$ cat config.mk
export PLATFORM = ihp-sg13g2
export DESIGN_NAME = mem_port_arbiter
export DESIGN_NICKNAME = d
export VERILOG_FILES = /design/src/rtl/mem_port_arbiter.sv
export SDC_FILE = /design/constraint.sdc
export NUM_CORES = 1
export LEC_CHECK = 0
export ABC_CLOCK_PERIOD_IN_PS = 2100
export BUFFER_PORTS_ARGS = -buffer_cell sg13g2_buf_2
export CORE_ASPECT_RATIO = 1.5
export CORE_MARGIN = 20
export CORE_UTILIZATION = 40
export CTS_CLUSTER_SIZE = 7
export DETAILED_ROUTE_END_ITERATION = 16
export GPL_ROUTABILITY_DRIVEN = 1
export PLACE_DENSITY = 0.78
export SYNTH_ARGS = -nofsm -noshare
export SYNTH_HDL_FRONTEND = slang
export SYNTH_SLANG_ARGS = --single-unit
export TNS_END_PERCENT = 20
$ cat constraint.sdc
create_clock -name clk -period 2.1 [get_ports clk]
set_input_delay 0 -clock clk [delete_from_list [all_inputs] [get_ports clk]]
set_output_delay 0 -clock clk [all_outputs]
set_load 0.03 [all_outputs]
$ cat src/rtl/mem_port_arbiter.sv
// Purpose : arbitrates an instruction-fetch port and a load/store port onto one shared memory port (round-robin on contention).
// Latency : request sampled at edge N -> mem_en in cycle N+1 -> done pulse in cycle N+2 (zero-wait memory); next grant at edge N+3.
// Backpressure: requesters hold req until their done pulse; memory stalls via mem_ready, bounded by TIMEOUT wait cycles (then err + done).
//
// Ports:
//   clk, clr                 clock, asynchronous active-low reset
//   if_req/if_addr           fetch request and read address
//   if_done/if_rdata         fetch completion pulse and fetched word (0 on timeout)
//   ls_req/ls_we/ls_addr/ls_wdata  load/store request, write enable, address, write data
//   ls_done/ls_rdata         load/store completion pulse and load data (held across writes, 0 on timeout)
//   asid/mem_asid            address-space ID, captured at grant
//   mem_en/mem_we/mem_addr/mem_wdata/mem_rdata/mem_ready  shared memory port
//   err/err_src              timeout pulse and timed-out source (0 = fetch, 1 = load/store)
module mem_port_arbiter #(
    parameter int unsigned TIMEOUT = 15
) (
    input  logic        clk,
    input  logic        clr,
    input  logic        if_req,
    input  logic [31:0] if_addr,
    output logic        if_done,
    output logic [31:0] if_rdata,
    input  logic        ls_req,
    input  logic        ls_we,
    input  logic [31:0] ls_addr,
    input  logic [31:0] ls_wdata,
    output logic        ls_done,
    output logic [31:0] ls_rdata,
    input  logic [7:0]  asid,
    output logic [7:0]  mem_asid,
    output logic        mem_en,
    output logic        mem_we,
    output logic [31:0] mem_addr,
    output logic [31:0] mem_wdata,
    input  logic [31:0] mem_rdata,
    input  logic        mem_ready,
    output logic        err,
    output logic        err_src
);

    localparam logic [7:0] TIMEOUT_CNT = 8'(TIMEOUT);

    typedef enum logic [1:0] {
        IDLE  = 2'd0,
        FETCH = 2'd1,
        DATA  = 2'd2,
        RESP  = 2'd3
    } state_t;

    state_t      state, state_d;
    logic        last_gnt, last_gnt_d;     // 1 = load/store won the last grant
    logic [7:0]  wait_cnt, wait_cnt_d;
    logic [7:0]  wait_inc;

    logic        if_done_d, ls_done_d, err_d, err_src_d;
    logic [31:0] if_rdata_d, ls_rdata_d;
    logic        mem_en_d, mem_we_d;
    logic [31:0] mem_addr_d, mem_wdata_d;
    logic [7:0]  mem_asid_d;

    always_ff @(posedge clk or negedge clr) begin
        if (!clr) begin
            state     <= IDLE;
            last_gnt  <= 1'b1;   // first contended grant goes to fetch
            wait_cnt  <= 8'd0;
            if_done   <= 1'b0;
            ls_done   <= 1'b0;
            err       <= 1'b0;
            err_src   <= 1'b0;
            if_rdata  <= 32'h0;
            ls_rdata  <= 32'h0;
            mem_en    <= 1'b0;
            mem_we    <= 1'b0;
            mem_addr  <= 32'h0;
            mem_wdata <= 32'h0;
            mem_asid  <= 8'h0;
        end else begin
            state     <= state_d;
            last_gnt  <= last_gnt_d;
            wait_cnt  <= wait_cnt_d;
            if_done   <= if_done_d;
            ls_done   <= ls_done_d;
            err       <= err_d;
            err_src   <= err_src_d;
            if_rdata  <= if_rdata_d;
            ls_rdata  <= ls_rdata_d;
            mem_en    <= mem_en_d;
            mem_we    <= mem_we_d;
            mem_addr  <= mem_addr_d;
            mem_wdata <= mem_wdata_d;
            mem_asid  <= mem_asid_d;
        end
    end

    always_comb begin
        state_d     = state;
        last_gnt_d  = last_gnt;
        wait_cnt_d  = wait_cnt;
        wait_inc    = wait_cnt + 8'd1;
        if_done_d   = 1'b0;
        ls_done_d   = 1'b0;
        err_d       = 1'b0;
        err_src_d   = err_src;
        if_rdata_d  = if_rdata;
        ls_rdata_d  = ls_rdata;
        mem_en_d    = mem_en;
        mem_we_d    = mem_we;
        mem_addr_d  = mem_addr;
        mem_wdata_d = mem_wdata;
        mem_asid_d  = mem_asid;

        case (state)
            IDLE: begin
                // Fetch wins when alone, or when contended and ls won last time.
                if (if_req && (!ls_req || last_gnt)) begin
                    state_d     = FETCH;
                    last_gnt_d  = 1'b0;
                    wait_cnt_d  = 8'd0;
                    mem_en_d    = 1'b1;
                    mem_we_d    = 1'b0;
                    mem_addr_d  = if_addr;
                    mem_wdata_d = 32'h0;
                    mem_asid_d  = asid;
                end else if (ls_req) begin
                    state_d     = DATA;
                    last_gnt_d  = 1'b1;
                    wait_cnt_d  = 8'd0;
                    mem_en_d    = 1'b1;
                    mem_we_d    = ls_we;
                    mem_addr_d  = ls_addr;
                    mem_wdata_d = ls_wdata;
                    mem_asid_d  = asid;
                end
            end

            FETCH, DATA: begin
                if (mem_en && mem_ready) begin
                    state_d  = RESP;
                    mem_en_d = 1'b0;
                    if (state == FETCH) begin
                        if_done_d  = 1'b1;
                        if_rdata_d = mem_rdata;
                    end else begin
                        ls_done_d = 1'b1;
                        // Stores leave the last load value in place.
                        if (!mem_we) begin
                            ls_rdata_d = mem_rdata;
                        end
                    end
                end else if (wait_inc == TIMEOUT_CNT) begin
                    // mem_en has now been high for TIMEOUT cycles without mem_ready.
                    state_d   = RESP;
                    mem_en_d  = 1'b0;
                    err_d     = 1'b1;
                    err_src_d = (state == DATA);
                    if (state == FETCH) begin
                        if_done_d  = 1'b1;
                        if_rdata_d = 32'h0;
                    end else begin
                        ls_done_d  = 1'b1;
                        ls_rdata_d = 32'h0;
                    end
                end else begin
                    wait_cnt_d = wait_inc;
                end
            end

            RESP: begin
                state_d = IDLE;
            end

            default: begin
                state_d = IDLE;
            end
        endcase
    end

endmodule

==> results of run 1 <==
## cell type report
| cell class | count | share of cell area (%) |
|---|---|---|
| sequential | 153 | 39.77 |
| timing repair buffer | 505 | 29.04 |
| clock inverter | 7 | 0.2022 |
| inverter | 73 | 2.109 |
| multi-input combinational | 371 | 20.89 |
| clock buffer | 49 | 7.982 |
## per-layer routing
metal   track usage, %  wire length [um]
Metal2           26.10             19000
Metal3           13.81             13950
Metal4          0.3257              1055
Metal5               0                 0
## cells by family after synthesis
kind of cell	after synthesis
AO/OA/AOI/OAI	187
XOR/XNOR	1
buffers and inverters	115
flip-flops	153
multiplexers	72
AND/OR/NAND/NOR	111
## state kept, by name, indices dropped and copies added, names as in the netlist, 2 cells and up
register / cells
if_rdata: 32
ls_rdata: 32
mem_addr: 32
mem_asid: 8
mem_wdata: 32
state: 2
wait_cnt: 8
## Yosys cell counts (2+ instances only)
library cell | count | area [um2]
nand2_1 | 73 | 529.8
nand4_1 | 2 | 21.77
dfrbpq_1 | 153 | 7495
nand2b_1 | 7 | 63.50
o21ai_1 | 76 | 689.5
nor2b_1 | 2 | 18.14
mux2_1 | 72 | 1306
inv_1 | 73 | 397.4
nor2_1 | 5 | 36.29
nor3_1 | 2 | 18.14
and4_1 | 4 | 58.06
a21oi_1 | 105 | 952.6
a22oi_1 | 3 | 32.55
and2_1 | 4 | 36.29
nand3_1 | 7 | 63.50
buf_2 | 18 | 163.3
buf_1 | 23 | 166.9
## repair_timing
| item | in CTS | in global routing |
|---|---|---|
| hold buffers | 141 | 0 |
| endpoints found under the hold margin | 141 | 0 |
| setup buffers | 0 | 0 |
| resized for setup | 0 | 0 |
## per-stage QoR
stage / instances / util (%)
6_report: 1158 / 63.80
5_1_grt: 1158 / 63.80
4_1_cts: 1158 / 63.80
3_5_place_dp: 961 / 50.78
3_3_place_gp: 961 / 50.78
2_1_floorplan: 639 / -
## power by group through the flow
stage	logic [uW]	registers, uW	clock network, uW
3_3_place_gp	3970	6180	0
3_5_place_dp	4040	6200	0
5_1_grt	4640	6310	3430
4_1_cts	4280	6180	3290
2_1_floorplan	1450	7200	0
6_report	4330	6210	3250
## path summary, 6_finish.rpt
kind | to | slack (ps) | cells past startpoint
max in group asynchronous | ls_rdata[14] | 1460 | 4
worst max-delay path | mem_addr[13] | 230 | 6
min in group clk | mem_wdata[11] | 190 | 4
worst min-delay path | mem_wdata[12] | 50 | 2
worst max register to register | mem_addr[13] | 230 | 6
worst min register to register | mem_wdata[30] | 280 | 2
## critical path: cells and delay by family, from the launching register on
family          cells  cell delay [ps]
buf+inv             3              830
compound gates      1              380
mux                 2              340
flops               1              190
==> metrics.yaml, run 1 <==
placement:
  pre_cts_ws_ps: 533.0
  io_buffer_count: 283
  dp_hpwl_um: 23250
  gp_congestion: 0.5853
  placed_area_um2: 15000
setup_path:
  crit_path_max_fanout: 8
  start_kind: "flip-flop"
  worstSetupEndpointType: "flip-flop"
  crit_path_max_incr_delay_ps: 380
  critPathLaunch: "last_gnt"
  reg2reg_from: "last_gnt"
  arrival_ps: 2110
  required_ps: 2340
  cp_cell_sequence: "a21oi_1 -> buf_1 -> buf_1 -> mux2_1 -> dlygate4sd3_1 -> mux2_1"
  crit_type: "flip-flop to flip-flop"
  cpMaxStageDelayCell: "a21oi_1"
synthesis:
  synth_area_um2: 12180
  ys_dominant_reg_cell: "dfrbpq_1"
  synth_nets: 781
  yosysUniqueCellTypes: 27
  netlist_instances: 639
  synth_xor_area_share_pct: 0.1191
  synth-compound-area-share_pct: 14.09
  synth_seq_area_share_pct: 61.52
  synth_comb_area_leader: "compound AO/OA/AOI/OAI gates"
  muxShareOfSynthArea_pct: 10.72
  synthSimpleGateAreaFrac_pct: 7.387
  syn_area_per_cell_um2: 19.07
  synth_warnings: 1
  ys_ff_latch: 153
global_routing:
  grt_start_max_net_pins: 17
  antenna_found_initial: 0
  grt_pass1_wl_um: 50930
  grt_pass1_vias: 6778
  grt_overflow: 0
  grt_usage_pct: 9.708
job:
  max_cap_viol_count: 0
clocking:
  insertion_delay_ps: 360
  clk_pin_slew_ps: 30
  cts_sinks: 153
  tritoncts: "built"
  cts-buffers-inserted: 49
  htree_levels: 5
  cts.path.max_buffers: 3
  cts_root_buffer: "buf_8"
finish:
  final_nets: 1295
  area_growth_pct: 54.67
  fillerInstances: 1265
  layout_common_cells: "buf_2, dfrbpq_1, dlygate4sd3_1"
  antenna_cells: 0
  final_common_cell: "buf_2"
  regArea_um2: 7495
  multi_input_area_um2: 3937
  layout-drive-gt1-share_pct: 29.36
  design_area_um2: 18840
sta:
  rsz0062_at_grt: "false"
  holdWs_ps: 47.31
  worst_pin_slew_ps: 470.5
  hold_viol: 0
  finalWorstSetupSlack_ps: 230.1
  slew_headroom_pct: 81.23
  setup_viol: 0
  period_minus_slack_ps: 1870
  slew_violations: 0
  timing.fmax_mhz: 534.8
  period_share_pct: 89.04
  tns_ps: 0
  drv_fanout: 1
  worst_clock_skew_ps: 7.824
floorplan:
  io_pins: 284
  row_count: 55
  die_w_um: 182.5
  core_area_um2: 29540
  initial_utilization_pct: 41.25
  die_area_um2: 46310
  die_h_um: 253.8
  taps: 0
power:
  p_seq_share_pct: 45.0
  power_switching_uw: 4073
  power.internal_uw: 9713
  power_frac_comb_pct: 31.4
  netSwitchingFraction_pct: 29.54
  max-vdd-ir-drop_mv: 15.28
  p_clk_share_pct: 23.6
  pwr_density_cell_nw_per_um2: 731.6
  total_power_uw: 13790
  leakagePower_uw: 0.8740
worst_hold_path:
  hold_class: "primary input to asynchronous set/reset pin"
outcome:
  status: "finished, violations left"
  failed_checks: "max-fanout violations"
drt:
  avgRoutedWirePerCell_um: 29.36
  vias_per_cell: 5.598
  drt_iter0_markers: 450
  vias: 6483
  drt_pass1_iterations: 4
  route.antenna.remaining_nets: 0
  drc: 0
  routed_wl_um: 34000
No activity file was read; power rests on OpenSTA's default activity.
==> inputs of run 2 (changes only) <==
--- a/config.mk
+++ b/config.mk
@@ -8,7 +8,6 @@
 export ABC_CLOCK_PERIOD_IN_PS = 2100
 export BUFFER_PORTS_ARGS = -buffer_cell sg13g2_buf_2
 export CORE_ASPECT_RATIO = 1.5
-export CORE_MARGIN = 20
 export CORE_UTILIZATION = 40
 export CTS_CLUSTER_SIZE = 7
 export DETAILED_ROUTE_END_ITERATION = 16
==> run 2 against run 1 <==
The flow still finishes with violations (max-fanout violations). Total power rose by 0.31%. Non-clock buffer count is 8 higher. Hold slack better by 130 ps. Fmax rose by 9.3%. Global-route usage up 0.85 points. Cell count increased by 0.69%.
==> metrics.yaml, run 2 (synthesis gave the netlist of run 1 again) <==
outcome:
  status: "finished, violations left"
  failed_checks: "max-fanout violations"
drt:
  drt_pass1_iterations: 4  # unchanged
  vias: 6706  # +3.4%
  drc: 0  # unchanged
  drt_iter0_markers: 516  # +15%
  routed_wl_um: 34890  # +2.6%
  avgRoutedWirePerCell_um: 29.92  # +1.9%
  route.antenna.remaining_nets: 0  # unchanged
  vias_per_cell: 5.751  # +2.7%
power:
  power_switching_uw: 4105  # +0.80%
  pwr_density_cell_nw_per_um2: 730.2  # -0.18%
  power.internal_uw: 9722  # about the same
  p_seq_share_pct: 45.0  # about the same
  power_frac_comb_pct: 31.3  # about the same
  netSwitchingFraction_pct: 29.69  # +0.15 points
  max-vdd-ir-drop_mv: 8.251  # -46%
  p_clk_share_pct: 23.6  # about the same
  leakagePower_uw: 0.8945  # +2.3%
  total_power_uw: 13830  # +0.31%
worst_hold_path:
  whs_endpoint: "mem_asid[5]"
  min_path_cells: 3
  hold_class: "primary input to flip-flop"
  hold_path_startpoint: "asid[5]"
setup_path:
  reg2reg_from: "last_gnt"
  crit_type: "flip-flop to flip-flop"
  worstSetupEndpointType: "flip-flop"
  start_kind: "flip-flop"
  required_ps: 2360  # +20 ps
  critPathLaunch: "last_gnt"
  r2r_setup_slack_ps: 390  # +160 ps
  reg2reg_depth: 6  # unchanged
  arrival_ps: 1970  # -140 ps
  r2r-end: "mem_addr[3]"
  crit_path_max_fanout: 8  # unchanged
placement:
  gp_congestion: 0.5896  # +0.73%
  dp_hpwl_um: 22950  # -1.3%
  io_buffer_count: 283  # unchanged
  dp_cells: 968  # +0.73%
finish:
  finish.utilization_pct: 62.96  # -0.83 points
  final_common_cell: "buf_2"
  final_nets: 1303  # +0.62%
  regArea_um2: 7495  # unchanged
  area_growth_pct: 55.43
  layout-drive-gt1-share_pct: 29.25  # -0.12 points
  fillerInstances: 1356  # +7.2%
  antenna_cells: 0  # unchanged
  multi_input_area_um2: 3937  # unchanged
  final_cells: 1166  # +0.69%
  layout_common_cells: "buf_2, dfrbpq_1, dlygate4sd3_1"
clocking:
  cts-buffers-inserted: 49  # unchanged
  cts.path.max_buffers: 3  # unchanged
  clk_pin_slew_ps: 30  # about the same
  htree_levels: 5  # unchanged
  insertion_delay_ps: 380  # +20 ps
  tritoncts: "built"
  cts_sinks: 153  # unchanged
  cts_root_buffer: "buf_8"
global_routing:
  antenna_found_initial: 0  # unchanged
  grt_pass1_wl_um: 52590  # +3.3%
  grt_pass1_vias: 6916  # +2.0%
  grt_overflow: 0  # unchanged
  grt_usage_pct: 10.56  # +0.85 points
  grt_start_max_net_pins: 17  # unchanged
sta:
  slew_headroom_pct: 80.19  # -1.0 points
  worst_clock_skew_ps: 22.89  # +15.06 ps
  tns_ps: 0  # unchanged
  setup_viol: 0  # unchanged
  period_minus_slack_ps: 1710  # -159.4 ps
  slew_violations: 0  # unchanged
  timing.fmax_mhz: 584.6  # +9.3%
  period_share_pct: 81.45  # -7.6 points
  hold_viol: 0  # unchanged
  worst_pin_slew_ps: 496.6  # +26.09 ps
  rsz0062_at_grt: "false"
  drv_fanout: 1  # unchanged
floorplan:
  die_h_um: 248.8  # -2.0%
  die_w_um: 177.5  # -2.7%
  row_count: 56  # +1.8%
  io_pins: 284  # unchanged
  initial_utilization_pct: 40.51  # -0.74 points
  die_area_um2: 44150  # -4.7%
  core_area_um2: 30080  # +1.8%
  taps: 0  # unchanged
job:
  max_cap_viol_count: 0  # unchanged
==> run 2: worst max-delay path, cell delays in order, from the launching register on <==
cell           delay, ps
dfrbpq_1             190
a21oi_1              110
buf_1                270
buf_1                280
mux2_1               220
dlygate4sd3_1        400
mux2_1               120
==> run 2: layout make-up <==
| type | instances | share of cell area, % |
|---|---|---|
| clock inverter | 7 | 0.2012 |
| sequential | 153 | 39.58 |
| clock buffer | 49 | 7.943 |
| timing repair buffer | 513 | 29.39 |
| inverter | 73 | 2.098 |
| multi-input combinational | 371 | 20.79 |
==> run 2: what timing repair did <==
item                                   4_1_cts  5_1_grt
gates resized for setup                      0        0
hold buffers                               142        0
setup buffers                                0        0
endpoints found under the hold margin      145        0
==> run 2: routing by layer <==
| layer | routed length [um] | GRT usage [%] |
|---|---|---|
| Metal5 | 0 | 0 |
| Metal4 | 1434 | 0.5744 |
| Metal3 | 14570 | 15.04 |
| Metal2 | 18890 | 27.99 |
==> run 2: worst max path at each step <==
stage                         endpoint  slack (ps)  depth (start not counted)
final                      mem_addr[3]         390                          6
after global routing      mem_addr[21]         280                          6
after CTS                 mem_addr[16]         420                          6
after detailed placement   ls_rdata[4]         470                          7
after global placement    if_rdata[26]         620                          7
after floorplan           ls_rdata[10]         990                          7
==> run 2: power groups by stage <==
stage                     clock [uW]  sequential, uW  combinational, uW
after floorplan                    0            7200               1450
after global placement             0            6200               3940
after detailed placement           0            6220               4020
after CTS                       3300            6200               4260
after global routing            3470            6330               4640
final                           3270            6230               4330
==> run 2: stage by stage <==
stage	instance area (um2)	hold slack [ps]	worst slack, ps
2_1_floorplan	12180	95.57	990.1
3_3_place_gp	15070	173.9	619.9
3_5_place_dp	15080	176.0	473.4
4_1_cts	18940	154.7	415.7
5_1_grt	18940	111.1	276.3
6_report	18940	176.7	389.5
==> inputs of run 3 (changes only) <==
--- a/config.mk
+++ b/config.mk
@@ -5,14 +5,15 @@
 export SDC_FILE = /design/constraint.sdc
 export NUM_CORES = 1
 export LEC_CHECK = 0
-export ABC_CLOCK_PERIOD_IN_PS = 2100
+export ABC_AREA = 1
+export ABC_CLOCK_PERIOD_IN_PS = 1500
 export BUFFER_PORTS_ARGS = -buffer_cell sg13g2_buf_2
 export CORE_ASPECT_RATIO = 1.5
 export CORE_UTILIZATION = 40
 export CTS_CLUSTER_SIZE = 7
 export DETAILED_ROUTE_END_ITERATION = 16
 export GPL_ROUTABILITY_DRIVEN = 1
-export PLACE_DENSITY = 0.78
+export PLACE_DENSITY = 0.8
 export SYNTH_ARGS = -nofsm -noshare
 export SYNTH_HDL_FRONTEND = slang
 export SYNTH_SLANG_ARGS = --single-unit
==> constraint.sdc (replaced) <==
create_clock -name clk -period 1.5 [get_ports clk]
set_input_delay 0 -clock clk [delete_from_list [all_inputs] [get_ports clk]]
set_output_delay 0 -clock clk [all_outputs]
set_load 0.03 [all_outputs]
==> run 3 against run 2 <==
The run still ends with max-fanout violations unresolved. Sequential power grew 39%. Setup slack lost 290 ps. Design area grew 3.1%. Critical path depth grew 3. Non-clock buffer count grew 31. Critical endpoint is now mem_addr[9]. Highest routed layer is now Metal5.
==> metrics.yaml, run 3 <==
drt:
  routed_wl_um: 37100  # +6.3%
  drc: 0  # unchanged
  avgRoutedWirePerCell_um: 28.47  # -4.8%
  metal4WireLength_um: 1932  # +35%
  wl_metal2_um: 18990  # +0.53%
  wl_metal3_um: 16170  # +11%
  drt_pass1_iterations: 4  # unchanged
  route.antenna.remaining_nets: 0  # unchanged
  drt_iter0_markers: 540  # +4.7%
  vias_per_cell: 5.770  # +0.32%
  vias: 7518  # +12%
sta:
  worst_clock_skew_ps: 10.29  # -12.59 ps
  period_share_pct: 93.38  # +12 points
  drv_fanout: 1  # unchanged
  period_minus_slack_ps: 1401  # -309.7 ps
  rsz0062_at_grt: "true"
  tns_ps: 0  # unchanged
  timing.fmax_mhz: 713.9  # +22%
  holdWs_ps: 19.16  # -157.5 ps
  slew_headroom_pct: 90.08  # +9.9 points
  setup_viol: 0  # unchanged
  finalWorstSetupSlack_ps: 99.26  # -290.3 ps
  slew_violations: 0  # unchanged
  worst_pin_slew_ps: 248.8  # -247.8 ps
  hold_viol: 0  # unchanged
clocking:
  tritoncts: "built"
  htree_levels: 5  # unchanged
  cts-buffers-inserted: 49  # unchanged
  cts_root_buffer: "buf_8"
  cts.path.max_buffers: 3  # unchanged
  clk_pin_slew_ps: 20  # about the same
  insertion_delay_ps: 370  # about the same
  cts_setup_buffers: 0  # unchanged
  cts_sinks: 153  # unchanged
job:
  max_cap_viol_count: 0  # unchanged
power:
  max-vdd-ir-drop_mv: 22.27  # +170%
  total_power_uw: 19290  # +40%
  leakagePower_uw: 0.9388  # +5.0%
  pwr_density_cell_nw_per_um2: 988.5  # +35%
synthesis:
  synth_area_um2: 12630  # +3.7%
  yosys-top-cells-count: "nand2_1, dfrbpq_1, inv_1"
  yosysUniqueCellTypes: 25  # -7.4%
  synthTopCellsByArea: "dfrbpq_1, nand2_1, o21ai_1"
  netlist_instances: 751  # +18%
  yosys.area.top_type: "dfrbpq_1"
  synth.most_common_cell: "nand2_1"
  ys_dominant_reg_cell: "dfrbpq_1"
  syn_area_per_cell_um2: 16.82  # -12%
  ys_ff_latch: 153  # unchanged
  synth_warnings: 1  # unchanged
  synth_nets: 893  # +14%
  synth_top_area_share_pct: 59.33  # -2.2 points
  synth_seq_area_share_pct: 59.33  # -2.2 points
floorplan:
  initial_utilization_pct: 40.58  # +0.074 points
  row_count: 57  # +1.8%
  io_pins: 284  # unchanged
  die_area_um2: 45510  # +3.1%
  taps: 0  # unchanged
  die_w_um: 180.1  # +1.5%
  core_area_um2: 31130  # +3.5%
  die_h_um: 252.7  # +1.6%
worst_hold_path:
  whs_endpoint: "last_gnt"
  min_path_cells: 5  # +2
  hold_path_startpoint: "ls_req"
  hold_class: "primary input to flip-flop"
finish:
  regArea_um2: 7497  # about the same
  final_nets: 1440  # +11%
  final_common_cell: "buf_2"
  area_growth_pct: 54.47
  antenna_cells: 0  # unchanged
  multi_input_area_um2: 3908  # -0.74%
  final_cells: 1303  # +12%
  layout-drive-gt1-share_pct: 31.47  # +2.2 points
  layout_common_cells: "buf_2, nand2_1, dfrbpq_1"
  fillerInstances: 1377  # +1.5%
setup_path:
  r2r-end: "mem_addr[9]"
  start_kind: "flip-flop"
  worstSetupEndpointType: "flip-flop"
  required_ps: 1740  # -620 ps
  r2r_setup_slack_ps: 100  # -290 ps
  reg2reg_depth: 9  # +3
  crit_type: "flip-flop to flip-flop"
  reg2reg_from: "state[0]"
  cpMaxStageDelayCell: "dlygate4sd3_1"
  crit_path_max_fanout: 8  # unchanged
  arrival_ps: 1640  # -330 ps
  cp_cell_sequence: "nor2_1 -> inv_1 -> nor2_2 -> inv_2 -> buf_8 -> buf_2 -> a21oi_1 -> a22oi_1 -> dlygate4sd3_1"
  crit_path_max_incr_delay_ps: 390  # about the same
outcome:
  failed_checks: "max-fanout violations"
  status: "finished, violations left"
placement:
  dp_hpwl_um: 24590  # +7.2%
  gp_congestion: 0.5973  # +1.3%
  io_buffer_count: 283  # unchanged
  dp_cells: 1107  # +14%
  pre_cts_ws_ps: 31.75  # -441.6 ps
global_routing:
  grt_overflow: 0  # unchanged
  grt_usage_pct: 10.72  # +0.16 points
  grt_start_max_net_pins: 17  # unchanged
  grt_pass1_vias: 7493  # +8.3%
  antenna_found_initial: 0  # unchanged
  grt_pass1_wl_um: 56100  # +6.7%
## run 3: cell types whose count changed in the layout (fill, tap and decap cells not counted), sizes merged, moves of 4 or more
cell and delta:
nand2 +146, a21oi -69, mux2 -64, inv +40, buf +33, nand4 +32, a22oi +29, nor2 +8
nand2b -6, and4 -4
## run 3: cells by family (layout without fill, tap and decap cells)
logic type,Yosys count,after routing,share of synthesized area (%)
compound gates,146,146,11.01
xor+xnor,2,2,0.2298
buf+inv,161,713,9.824
flops,153,153,59.33
mux,8,8,1.149
simple gates,281,281,18.46
## run 3: routing by layer
metal	up-vias	global-route usage [%]	share of wire (%)
Metal4	2	0.6148	5.2
Metal2	3546	27.44	51
Metal3	327	16.17	44
Metal5	-	0	0.027
Metal1	3643	-	-
## run 3: stage by stage
step	utilization [%]	instance area [um2]
final	62.69	19520
after global routing	62.69	19520
after CTS	62.52	19460
after detailed placement	50.28	15650
after global placement	50.23	15640
after floorplan	-	12630
## run 3: timing repair
action	in CTS	in global routing
resized for setup	0	15
endpoints found under the setup margin	0	50
hold buffers	139	1
hold endpoints to repair	143	2
## run 3: final cells by class
cell class	count	area share (%)
inverters	113	3.161
repair buffers	544	30.49
clock inverters	7	0.1952
multi-input cells	437	20.03
flip-flops and latches	153	38.42
clock buffers	49	7.707
## run 3: how the worst max path moves through the flow
stage / end / from
after global placement: ls_rdata[4] / wait_cnt[2]
after floorplan: ls_rdata[10] / wait_cnt[0]
after global routing: wait_cnt[6] / wait_cnt[4]
final: mem_addr[9] / state[0]
after detailed placement: ls_rdata[25] / wait_cnt[2]
after CTS: mem_addr[4] / state[0]
## run 3: critical path: cells and delay by family, from the launching register on
family / cells / cell delay [ps]
AND/OR/NAND/NOR: 2 / 160
flip-flops: 1 / 200
AO/OA/AOI/OAI: 2 / 160
buffers and inverters: 5 / 760
## run 3: where the power goes
part           total (uW)  internal [uW]  switching, uW
clock                4590           3170           1420
sequential           8640           7930            702
combinational        6070           2280           3790
